<file path="config.mk">
export PLATFORM = asap7
export DESIGN_NAME = seg7_scan_driver
export DESIGN_NICKNAME = d
export VERILOG_FILES = /design/src/rtl/seg7_scan_driver.sv
export SDC_FILE = /design/constraint.sdc
export NUM_CORES = 1
export LEC_CHECK = 0
export ABC_AREA = 1
export BUFFER_PORTS_ARGS = -buffer_cell BUFx2_ASAP7_75t_R
export CORE_MARGIN = 2
export CORE_UTILIZATION = 50
export CORNER = TC
export CTS_CLUSTER_SIZE = 20
export DETAILED_ROUTE_END_ITERATION = 8
export PLACE_DENSITY_LB_ADDON = 0.1
export SYNTH_ARGS = -nofsm -noshare
export SYNTH_HDL_FRONTEND = slang
export SYNTH_SLANG_ARGS = --single-unit
</file>
<file path="constraint.sdc">
# times in ps, capacitances in fF
create_clock -name clk_i -period 1280 [get_ports clk_i]
set_input_delay 256 -clock clk_i [delete_from_list [all_inputs] [get_ports clk_i]]
set_output_delay 256 -clock clk_i [all_outputs]
set_load 5 [all_outputs]
</file>
<file path="src/rtl/seg7_scan_driver.sv">
// Eight-digit common-anode 7-segment scan driver with blanking gaps and a frame-aligned
// double-buffered load. Optional decimal-point support is enabled by defining DISP_DP_EN.
module seg7_scan_driver #(
    parameter int unsigned REFRESH_DIV  = 100000,
    parameter int unsigned BLANK_CYCLES = 1000
) (
    input  logic        clk_i,
    input  logic        reset_i,
    input  logic        load_i,
    input  logic [31:0] digits_in_i,
    input  logic [7:0]  digit_en_i,
`ifdef DISP_DP_EN
    input  logic [7:0]  dp_in_i,
    output logic        dp_o,
`endif
    output logic        pending_o,
    output logic        frame_done_o,
    output logic [7:0]  an_o,
    output logic [6:0]  seg_o
);

    localparam int unsigned MaxCnt = (REFRESH_DIV > BLANK_CYCLES) ? REFRESH_DIV : BLANK_CYCLES;
    localparam int unsigned CntW   = (MaxCnt > 1) ? $clog2(MaxCnt) : 1;
    localparam logic [CntW-1:0] ShowLast  = CntW'(REFRESH_DIV - 1);
    localparam logic [CntW-1:0] BlankLast = CntW'(BLANK_CYCLES - 1);

    typedef enum logic {StBlank, StShow} state_e;

    state_e          state_q;
    logic [CntW-1:0] cnt_q;
    logic [2:0]      idx_q;

    logic [31:0] stage_dig_q, disp_dig_q;
    logic [7:0]  stage_en_q, disp_en_q;
    logic        pending_q;
    logic        frame_done_q;
    logic [7:0]  an_q;
    logic [6:0]  seg_q;

`ifdef DISP_DP_EN
    logic [7:0]  stage_dp_q, disp_dp_q;
    logic        dp_q;
`endif

    logic show_end;
    logic commit;

    // Hex to active-low gfedcba.
    function automatic logic [6:0] seg_decode(input logic [3:0] nib);
        logic [6:0] s;
        case (nib)
            4'h0:    s = 7'h40;
            4'h1:    s = 7'h79;
            4'h2:    s = 7'h24;
            4'h3:    s = 7'h30;
            4'h4:    s = 7'h19;
            4'h5:    s = 7'h12;
            4'h6:    s = 7'h02;
            4'h7:    s = 7'h78;
            4'h8:    s = 7'h00;
            4'h9:    s = 7'h10;
            4'hA:    s = 7'h08;
            4'hB:    s = 7'h03;
            4'hC:    s = 7'h46;
            4'hD:    s = 7'h21;
            4'hE:    s = 7'h06;
            default: s = 7'h0E;
        endcase
        return s;
    endfunction

    assign show_end = (state_q == StShow) && (cnt_q == ShowLast);
    // Commit only on the wrap from digit 7 so a frame is never drawn from mixed data.
    assign commit   = show_end && (idx_q == 3'd7) && pending_q;

    // Scan FSM with registered pin outputs; pins follow the state by one cycle.
    always_ff @(posedge clk_i or posedge reset_i) begin
        if (reset_i) begin
            state_q <= StBlank;
            cnt_q   <= '0;
            idx_q   <= 3'd0;
            an_q    <= 8'hFF;
            seg_q   <= 7'h7F;
`ifdef DISP_DP_EN
            dp_q    <= 1'b1;
`endif
        end else begin
            case (state_q)
                StBlank: begin
                    if (cnt_q == BlankLast) begin
                        state_q <= StShow;
                        cnt_q   <= '0;
                    end else begin
                        cnt_q <= cnt_q + CntW'(1);
                    end
                end
                StShow: begin
                    if (show_end) begin
                        state_q <= StBlank;
                        cnt_q   <= '0;
                        idx_q   <= idx_q + 3'd1;
                    end else begin
                        cnt_q <= cnt_q + CntW'(1);
                    end
                end
                default: begin
                    state_q <= StBlank;
                    cnt_q   <= '0;
                end
            endcase

            if ((state_q == StShow) && disp_en_q[idx_q]) begin
                an_q  <= ~(8'h01 << idx_q);
                seg_q <= seg_decode(disp_dig_q[{idx_q, 2'b00} +: 4]);
`ifdef DISP_DP_EN
                dp_q  <= ~disp_dp_q[idx_q];
`endif
            end else begin
                an_q  <= 8'hFF;
                seg_q <= 7'h7F;
`ifdef DISP_DP_EN
                dp_q  <= 1'b1;
`endif
            end
        end
    end

    // Staging and display buffers. A load coinciding with a commit lands in staging
    // after the old staged data has moved to the display.
    always_ff @(posedge clk_i or posedge reset_i) begin
        if (reset_i) begin
            stage_dig_q  <= '0;
            stage_en_q   <= '0;
            disp_dig_q   <= '0;
            disp_en_q    <= '0;
            pending_q    <= 1'b0;
            frame_done_q <= 1'b0;
`ifdef DISP_DP_EN
            stage_dp_q   <= '0;
            disp_dp_q    <= '0;
`endif
        end else begin
            frame_done_q <= commit;
            pending_q    <= load_i | (pending_q & ~commit);
            if (commit) begin
                disp_dig_q <= stage_dig_q;
                disp_en_q  <= stage_en_q;
`ifdef DISP_DP_EN
                disp_dp_q  <= stage_dp_q;
`endif
            end
            if (load_i) begin
                stage_dig_q <= digits_in_i;
                stage_en_q  <= digit_en_i;
`ifdef DISP_DP_EN
                stage_dp_q  <= dp_in_i;
`endif
            end
        end
    end

    assign pending_o    = pending_q;
    assign frame_done_o = frame_done_q;
    assign an_o         = an_q;
    assign seg_o        = seg_q;
`ifdef DISP_DP_EN
    assign dp_o         = dp_q;
`endif

endmodule

</file>
==> results of run 1 <==
-- metrics by stage --
stage	total power [W]	utilization	area [sq um]
3_5_place_dp	0.00009530	0.5686	102.0
5_1_grt	0.0002127	0.5964	106.9
4_1_cts	0.0002076	0.5964	106.9
3_3_place_gp	0.00009512	0.5686	102.0
2_1_floorplan	0.00009205	-	98.02
6_report	0.0002062	0.5964	106.9
-- final timing paths --
check / endpoint / depth (start not counted)
worst max register to register: disp_dig_q[13]$_DFFE_PP0P_ / 6
worst max-delay path: disp_dig_q[13]$_DFFE_PP0P_ / 6
min in group asynchronous: cnt_q[14]$_DFF_PP0_ / 2
max in group asynchronous: an_o[7]$_DFF_PP1_ / 3
worst min-delay path: disp_dig_q[23]$_DFFE_PP0P_ / 1
worst min register to register: disp_dig_q[23]$_DFFE_PP0P_ / 1
-- flip-flops by register name, indices dropped and copies added, names as in the netlist, 3 cells and up --
name and flops:
idx_q 3, stage_dig_q 32, disp_dig_q 32, an_o 8, seg_o 7, disp_en_q 8
cnt_q 17, stage_en_q 8
-- layout make-up --
cell class | count | share of cell area
Sequential cell | 118 | 0.4183
Tap cell | 98 | 0.02672
Inverter | 88 | 0.03790
Clock inverter | 14 | 0.01350
Timing Repair Buffer | 63 | 0.04349
Clock buffer | 18 | 0.03313
Tie cell | 118 | 0.04826
Multi-Input combinational cell | 393 | 0.3787
-- cells in the mapped netlist --
cell and n:
NOR2x1 89, OR4x1 1, AND3x2 1, AOI211x1 1, XOR2x2 13, AO22x1 1
OR5x1 2, NOR3x1 1, AO21x1 55, OA21x2 3, TIEHIx1 1, OR3x1 2
BUFx2 10, INVx6 1, NAND2x1 71, BUFx6f 5, OAI21x1 68, INVx4 1
AND2x2 8, AND5x1 4, BUFx3 3, AOI21x1 27, INVx2 2, AOI22x1 5
INVx3 1, NAND3x1 3, AND4x1 5, BUFx4 1, AND3x1 9, BUFx4f 4
AND4x2 1, INVx1 83, DFFASRHQNx1 118, AND2x4 1, BUFx12f 5, NAND2x2 12
NOR2x2 10
-- logic make-up after synthesis --
logic type,count (synthesis),share of synthesized area
and+or+nand+nor,220,0.2280
other,1,0.0004708
AOI/OAI and AO/OA,160,0.1855
buffers and inverters,116,0.08208
xor gates and xnor gates,13,0.02244
DFF,118,0.4815
-- metal layers --
layer  share of wire  vias to the layer above
M1                 -                     2217
M2              0.42                     3074
M3              0.48                      236
M4             0.075                       45
M5             0.027                        0
M6                 0                        0
M7                 0                        -
-- report_power, final --
part | internal (W) | switching [W] | leakage, nW
Sequential | 0.0000773 | 0.00000338 | 19.2
Combinational | 0.00000482 | 0.00000801 | 53.1
Clock | 0.0000624 | 0.0000502 | 6.72
Total | 0.000145 | 0.0000616 | 79.0
==> metrics, run 1 <==
synthesized area per cell=0.1479 sq um; Reg area=44.73 sq um; most frequent cells in the layout=DFFASRHQNx1 (118), TIEHIx1 (118), NOR2x1 (89); busiest grt layer=M2; CP max stage cell=DFFASRHQNx1; max-slew violations=0; port buffer count=59; Ys Warns=1; Cells after DPL=878; cell count after synthesis=628; Yosys top cell area share=0.4815; HP Start=stage_dig_q[23]$_DFFE_PP0P_; Yosys reg bits=118; crit path kind=flip-flop to flip-flop; M2 global-route usage=0.1476; CTS tree=done; setup slack, reg-to-reg=731 ps; crit path time final=549.2 ps; overall routed net length=1.491 mm; Layout fillers=977; WL/cell=1.638 microns; die height=around 18 microns; Hold Crit Class=flip-flop to flip-flop; io pins=60; CP max stage delay=154 ps; area grow syn2layout=15.11%; largest net degree at the start of global routing=between 80 and 90; worst path required time=1338 ps; total track usage=0.06179; starting density of the core=0.5181; vias post-DR=about 5600; Leakage=78.97 nW; DRT M2 WL=626 microns; CP Launch Type=flip-flop; Final Hold Fails=0; Clk pin slew, worst setup/hold paths=between 15 and 20 ps; Routability Congestion=0.5626; Syn Std Cell Area=about 93 sq um; number of hold buffers added after cts=0; period utilization=0.4291; highest clock rate=1.821 GHz; Resized cells post-CTS=0; Netlist cell types=37; critical path cell sequence=NOR2x2 > AND3x1 > NAND2x2 > BUFx3 > NAND2x1 > OAI21x1; Place WS=736.3 ps; M3 routed WL=711 microns; DIE AREA=310.9 sq um; Power Density=1928 nW/um^2; Setup crit start=idx_q[1]$_DFFE_PP0P_; ranking of synthesized cells by area=DFFASRHQNx1 (48%), OAI21x1 (8.5%), NOR2x1 (8.4%); Nets=842; Seq/Total Area, Yosys=0.4815; Worst-Margin Slew=about 270 ps; share of cells above drive strength 1=0.1847; outcome=completed; GR Overflow Total=0; DR pass1 iterations=4; Detail Placement HPWL=1.126 mm; vias in the first global route=roughly 5100; post-route insts no fill=910; worst path bufs/invs=1; CTS root buf=BUFx4; M4 Usage GRT=0.02590; area of the multi-input gates=40.50 sq um; Worst Path Max Fanout=between 40 and 50; drt drc=0; GR Util M3=0.1124; Fin Setup TNS=0 ps; core footprint=around 180 sq um; WHS=51.83 ps; Iteration-0 DRC Markers=approximately 180; Top delay family on crit path=simple AND/OR/NAND/NOR gates; worst vdd ir=0.0008965 V; postcts setup bufs=0; first-pass GRT wire length=approximately 2.5 mm; dominant cell type by area after synthesis=DFFASRHQNx1; R2R Path Start=idx_q[1]$_DFFE_PP0P_; H-tree Lvls=4; FP Rows=49; Final Skew=around 6.6 ps; DR WL M4=112 microns; Worst-Skew Late Latency=85 ps; number of routed nets with antenna violations=0; Num Clock Sinks=118; Setup-failing EPs final=0; Crit. End Element=flip-flop; Worst EP arrival=607 ps; CTS Buf Count=17; max cap viols=0; CTS max path bufs=2; Max-slew headroom=0.1540; ant diodes=0; RSZ-0062 raised after global routing=false; Vias/cell=a little over 6; Die W=~18 microns; PnR worst setup slack=between 700 and 800 ps
(Power assumes the default switching activity.)
==> run 2: changes to the inputs <==
clock period = 550 ps   (was 1280 ps; I/O delays follow)
==> run 2 against run 1 <==
  * Cell area grew 0.46%
  * Clock skew shrank 0.12 ps
  * Final cell count grew 0.11%
  * Clock power grew 140%
  * Critical path type unchanged
  * Critical endpoint is now disp_dig_q[8]$_DFFE_PP0P_
  * Largest power group unchanged
==> metrics, run 2 (synthesized netlist as in run 1, its figures left out) <==
CTS Buf Count=17 (unchanged); Clk pin slew, worst setup/hold paths=16 ps (about the same); area grow syn2layout=15.65%; crit path kind=flip-flop to flip-flop; CP Launch Type=flip-flop; vias post-DR=5692 (+2.2%); CTS root buf=BUFx4; outcome=completed; worst path required time=611 ps (-727 ps); core footprint=179.3 sq um (unchanged); vias in the first global route=5346 (+5.6%); highest clock rate=2.428 GHz (+33%); Place WS=141.7 ps (-594.6 ps); Die W=17.63 microns (unchanged); DIE AREA=310.9 sq um (unchanged); Top Registers=disp_dig_q x32, stage_dig_q x32, cnt_q x17; Layout fillers=959 (-1.8%); period utilization=0.7488 (+0.3197); Resized cells post-CTS=0 (unchanged); Crit. End Element=flip-flop; Fin Setup TNS=0 ps (unchanged); ant diodes=0 (unchanged); Nets=844 (+0.24%); number of routed nets with antenna violations=0 (unchanged); WL/cell=1.698 microns (+3.6%); crit path time final=411.8 ps (-137.3 ps); FP Rows=49 (unchanged); drt drc=0 (unchanged); port buffer count=59 (unchanged); PnR worst setup slack=138.2 ps (-592.7 ps); cell area after layout=107.4 sq um (+0.46%); Detail Placement HPWL=1.141 mm (+1.4%); max cap viols=0 (unchanged); GR Overflow Total=0 (unchanged); Num Clock Sinks=118 (unchanged); CP max stage delay=110 ps (-44 ps); Final Skew=6.470 ps (-0.1242 ps); largest net degree at the start of global routing=82 (unchanged); Worst-Skew Late Latency=85 ps (about the same); Vias/cell=6.248 (+2.0%); RSZ-0062 raised after global routing=false; Iteration-0 DRC Markers=145 (-17%); Final Hold Fails=0 (unchanged); Power Density=4593 nW/um^2 (+140%); area post-placement=102.4 sq um (+0.46%); max-slew violations=0 (unchanged); number of hold buffers added after cts=0 (unchanged); H-tree Lvls=4 (unchanged); Setup-failing EPs final=0 (unchanged); die height=17.63 microns (unchanged); Routability Congestion=0.5648 (+0.39%); first-pass GRT wire length=2.569 mm (+2.6%); WHS=43.77 ps (-8.064 ps); Max-slew headroom=0.2998 (+0.1458); CTS max path bufs=2 (unchanged); CTS tree=done; most frequent cells in the layout=DFFASRHQNx1 (118), TIEHIx1 (118), NOR2x1 (89); postcts setup bufs=0 (unchanged); Worst EP arrival=472 ps (-135 ps); starting density of the core=0.5181 (unchanged); Leakage=80.56 nW (+2.0%); total power=0.0004935 W (+140%); DR pass1 iterations=3 (-1); worst vdd ir=0.001785 V (+99%); io pins=60 (unchanged); share of cells above drive strength 1=0.1857 (+0.001003); CP max stage cell=DFFASRHQNx1; Worst Path Max Fanout=30 (-33%); critical path cell sequence=INVx2 > AND3x1 > NAND2x2 > BUFx6f > NAND2x1 > OAI21x1; Worst-Margin Slew=224.1 ps (-46.64 ps); overall routed net length=1.547 mm (+3.8%); total track usage=0.06287 (+0.001080); Hold Crit Class=input pin to flip-flop
run 2: final cells by class:
| type | count | area (sq um) | share of cell area |
|---|---|---|---|
| flip-flops and latches | 118 | 44.73 | 0.4163 |
| repair buffers | 65 | 5.118 | 0.04763 |
| inverters | 88 | 4.053 | 0.03773 |
| well taps | 98 | 2.858 | 0.02660 |
| multi-input cells | 393 | 40.50 | 0.3770 |
| tie cells | 118 | 5.161 | 0.04804 |
| clock inverters | 9 | 0.8165 | 0.007599 |
| clock buffers | 22 | 4.199 | 0.03908 |
run 2: report_power, final:
part	internal [W]	switching, W	total (W)
clock network	0.000164	0.000112	0.000275
logic	0.0000114	0.0000188	0.0000302
registers	0.000180	0.00000793	0.000188
total	0.000355	0.000138	0.000494
run 2: path summary, 6_finish.rpt:
path                                       startpoint                   endpoint  slack [ps]  depth (start not counted)
max                              idx_q[2]$_DFFE_PP0P_  disp_dig_q[8]$_DFFE_PP0P_         138                          6
min                                     digit_en_i[1]  stage_en_q[1]$_DFFE_PP0P_          44                          2
max reg2reg                      idx_q[2]$_DFFE_PP0P_  disp_dig_q[8]$_DFFE_PP0P_         138                          6
min reg2reg                stage_dig_q[2]$_DFFE_PP0P_  disp_dig_q[2]$_DFFE_PP0P_          53                          1
max in group asynchronous                     reset_i  disp_dig_q[6]$_DFFE_PP0P_         344                          3
min in group asynchronous                     reset_i        cnt_q[16]$_DFF_PP0_          69                          2
run 2: through the flow:
step,cells,utilization
global route,911,0.5992
floorplan,745,-
finish,911,0.5992
CTS,911,0.5992
detailed placement,880,0.5712
global placement,880,0.5712
run 2: worst max-delay path, delay by kind of cell, from the launching register on:
| kind | cells | cell delay (ps) |
|---|---|---|
| buffers and inverters | 2 | 108 |
| flip-flops | 1 | 110 |
| AO/OA/AOI/OAI | 1 | 11 |
| AND/OR/NAND/NOR | 3 | 143 |
run 2: layer usage:
layer	routed length, microns	global-route usage	up-vias
M7	0	0	-
M6	0	0	0
M4	110	0.02871	61
M2	651	0.1468	3193
M1	-	-	2220
M5	50	0.01747	4
M3	734	0.1165	214
==> run 3: changes to the inputs <==
ABC_AREA = 0   (was 1)
clock period = 420 ps   (was 550 ps; I/O delays follow)
==> run 3 against run 2 <==
  * Largest power group unchanged
  * Fmax rose by 6.9%
  * Die area shrank 9.4%
  * Non-clock buffer count grew 7
  * Sequential share of layout area is 4.0 points higher
  * Via count decreased by 10%
  * Utilization up 2.3 points
  * Cell area is 8.8% lower
  * Global-route usage is 0.13 points higher
==> metrics, run 3 <==
setup slack, reg-to-reg=35 ps (-103 ps); Yosys top cell area share=0.5472 (+0.06569); Crit. End Element=flip-flop; clock group share of total power=0.549 (-0.009); reg2reg path depth=8 (+2); total track usage=0.06414 (+0.001263); die height=16.79 microns (-4.8%); Worst-Skew Late Latency=84 ps (about the same); worst vdd ir=0.002575 V (+44%); H-tree Lvls=4 (unchanged); Post-synth ARST share=1.000 (unchanged); Hold Path Depth=2 (unchanged); core footprint=157.6 sq um (-12%); highest clock rate=2.597 GHz (+6.9%); Final Hold Fails=0 (unchanged); most frequent cells in the layout=DFFASRHQNx1 (118), TIEHIx1 (118), AND2x2 (64); drt drc=0 (unchanged); port buffer count=59 (unchanged); Worst EP arrival=445 ps (-27 ps); Seq/Total Area, Yosys=0.5472 (+0.06569); Ys Warns=1 (unchanged); number of hold buffers added after cts=0 (unchanged); overall routed net length=1.418 mm (-8.3%); ys flop type=DFFASRHQNx1; Routability Congestion=0.5339 (-5.5%); Num Clock Sinks=118 (unchanged); Nets=729 (-14%); GR Overflow Total=0 (unchanged); CTS Buf Count=17 (unchanged); Vias/cell=6.450 (+3.2%); vias in the first global route=4834 (-9.6%); worst path required time=480 ps (-131 ps); first-pass GRT wire length=2.378 mm (-7.4%); ant diodes=0 (unchanged); Netlist cell types=35 (-5.4%); max cap viols=0 (unchanged); RSZ-0062 raised after global routing=false; Resized cells post-CTS=0 (unchanged); Power Density=6702 nW/um^2 (+46%); postcts setup bufs=0 (unchanged); starting density of the core=0.5187 (+0.0005919); Max-slew headroom=0.2045 (-0.09526); Leakage=76.70 nW (-4.8%); Detail Placement HPWL=1.046 mm (-8.3%); Worst-Margin Slew=254.6 ps (+30.48 ps); Internal Power=0.0004773 W (+34%); WL/cell=1.793 microns (+5.6%); max-slew violations=0 (unchanged); CTS root buf=BUFx4; CP Launch Type=flip-flop; Final Skew=5.501 ps (-0.9699 ps); DR pass1 iterations=4 (+1); share of cells above drive strength 1=0.3562 (+0.1705); Cells after DPL=759 (-14%); CTS max path bufs=2 (unchanged); Seq pwr share=0.385 (+0.004); Yosys reg bits=118 (unchanged); Fin Setup TNS=0 ps (unchanged); switching share of power=0.2733 (-0.006864); Worst Path Max Fanout=40 (+33%); Hold Crit Class=input pin to flip-flop; outcome=completed; period utilization=0.9169 (+0.1681); io pins=60 (unchanged); CTS tree=done; reg2reg end=disp_en_q[6]$_DFFE_PP0P_; area grow syn2layout=19.90%; Syn Std Cell Area=81.75 sq um (-12%); Net Sw Power=0.0001796 W (+30%); WHS=22.30 ps (-21.47 ps); Hold EP=stage_dig_q[19]$_DFFE_PP0P_; Clk pin slew, worst setup/hold paths=15 ps (about the same); Comb pwr share=0.066 (+0.005); synth cell count leaders=DFFASRHQNx1 (118), AND2x2 (64), NAND2x1 (55); synthesized area per cell=0.1619 sq um (+9.4%); R2R Path Start=cnt_q[11]$_DFF_PP0_; post-route insts no fill=791 (-13%); Die W=16.79 microns (-4.8%); most common cell in the netlist=DFFASRHQNx1; crit path kind=flip-flop to flip-flop; HP Start=digits_in_i[19]; DIE AREA=281.8 sq um (-9.4%); Iteration-0 DRC Markers=122 (-16%); crit path time final=385.1 ps (-26.72 ps); vias post-DR=5102 (-10%); largest net degree at the start of global routing=66 (-20%); cell count after synthesis=505 (-20%); ranking of synthesized cells by area=DFFASRHQNx1 (55%), AND2x2 (6.8%), AOI21x1 (6.1%); Setup-failing EPs final=0 (unchanged); number of routed nets with antenna violations=0 (unchanged); Top Registers=disp_dig_q x32, stage_dig_q x32, cnt_q x17; dominant cell type by area after synthesis=DFFASRHQNx1; FP Rows=46 (-6.1%)
==> run 3: cell count changes in the layout (fill, tap and decap cells not counted), moves of 8 or more <==
| cell | delta |
|---|---|
| AOI21x1 | +16 |
| NAND2x1 | -16 |
| AND2x2 | +56 |
| AO21x1 | -38 |
| NAND2x2 | -12 |
| OR2x2 | +9 |
| XOR2x2 | -8 |
| NOR2x1 | -81 |
| NOR2x2 | -10 |
| OR4x1 | +12 |
| OAI21x1 | -62 |
| OR3x1 | +11 |
| INVx1 | -53 |
| OA21x2 | +38 |
==> run 3: cell type report <==
class / count / area (sq um)
Tie cell: 118 / 5.161
Sequential cell: 118 / 44.73
Tap cell: 92 / 2.683
Fill cell: 847 / 59.59
Multi-Input combinational cell: 326 / 33.13
Timing Repair Buffer: 72 / 5.730
Clock buffer: 23 / 4.272
Clock inverter: 9 / 0.8019
Inverter: 33 / 1.516
==> run 3: kinds of logic (layout without fill, tap and decap cells) <==
group	count (synthesis)	in the layout	share of synthesized area
flops	118	118	0.5472
buf+inv	60	137	0.04708
fa+ha+maj	1	1	0.001605
other cells	1	118	0.0005350
compound gates	121	121	0.1643
simple gates	193	193	0.2176
xor+xnor	11	11	0.02176
==> run 3: critical path: stages, from the launching register on <==
cell and delay (ps):
DFFASRHQNx1 74, AND4x2 47, AND4x1 32, INVx1 8, OR5x1 50, OR5x2 58
BUFx6f 28, AND2x2 36, AOI21x1 12
==> run 3: power by group through the flow <==
stage | Clock [W] | Sequential [W] | Combinational, W
floorplan | 0 | 0.000256 | 0.0000331
global placement | 0 | 0.000258 | 0.0000425
detailed placement | 0 | 0.000258 | 0.0000431
CTS | 0.000364 | 0.000253 | 0.0000432
global route | 0.000376 | 0.000253 | 0.0000462
finish | 0.000361 | 0.000253 | 0.0000433
==> run 3: how the worst max path moves through the flow <==
stage | from | to | slack [ps]
after floorplan | cnt_q[11]$_DFF_PP0_ | disp_dig_q[16]$_DFFE_PP0P_ | 68
after global placement | cnt_q[11]$_DFF_PP0_ | disp_dig_q[2]$_DFFE_PP0P_ | 46
after detailed placement | cnt_q[11]$_DFF_PP0_ | disp_dig_q[19]$_DFFE_PP0P_ | 42
final | cnt_q[11]$_DFF_PP0_ | disp_en_q[6]$_DFFE_PP0P_ | 35
after CTS | cnt_q[11]$_DFF_PP0_ | disp_dig_q[19]$_DFFE_PP0P_ | 43
after global routing | cnt_q[11]$_DFF_PP0_ | disp_en_q[2]$_DFFE_PP0P_ | 26
==> run 3: metal layers <==
layer | GRT usage | wire (microns) | vias up | share of wire
M2 | 0.1437 | 556 | 2881 | 0.39
M7 | 0 | 0 | - | 0
M6 | 0 | 0 | 0 | 0
M4 | 0.02663 | 106 | 52 | 0.075
M5 | 0.01931 | 46 | 0 | 0.032
M3 | 0.1247 | 709 | 227 | 0.50
M1 | - | - | 1942 | -
==> run 3: through the flow <==
stage / power [W] / utilization / area [sq um] / worst slack, ps
floorplan: 0.0002896 / - / 86.88 / 67.76
global placement: 0.0003006 / 0.5897 / 92.95 / 46.21
detailed placement: 0.0003013 / 0.5897 / 92.95 / 42.32
CTS: 0.0006604 / 0.6219 / 98.02 / 43.17
global route: 0.0006759 / 0.6219 / 98.02 / 25.56
finish: 0.0006569 / 0.6219 / 98.02 / 34.88
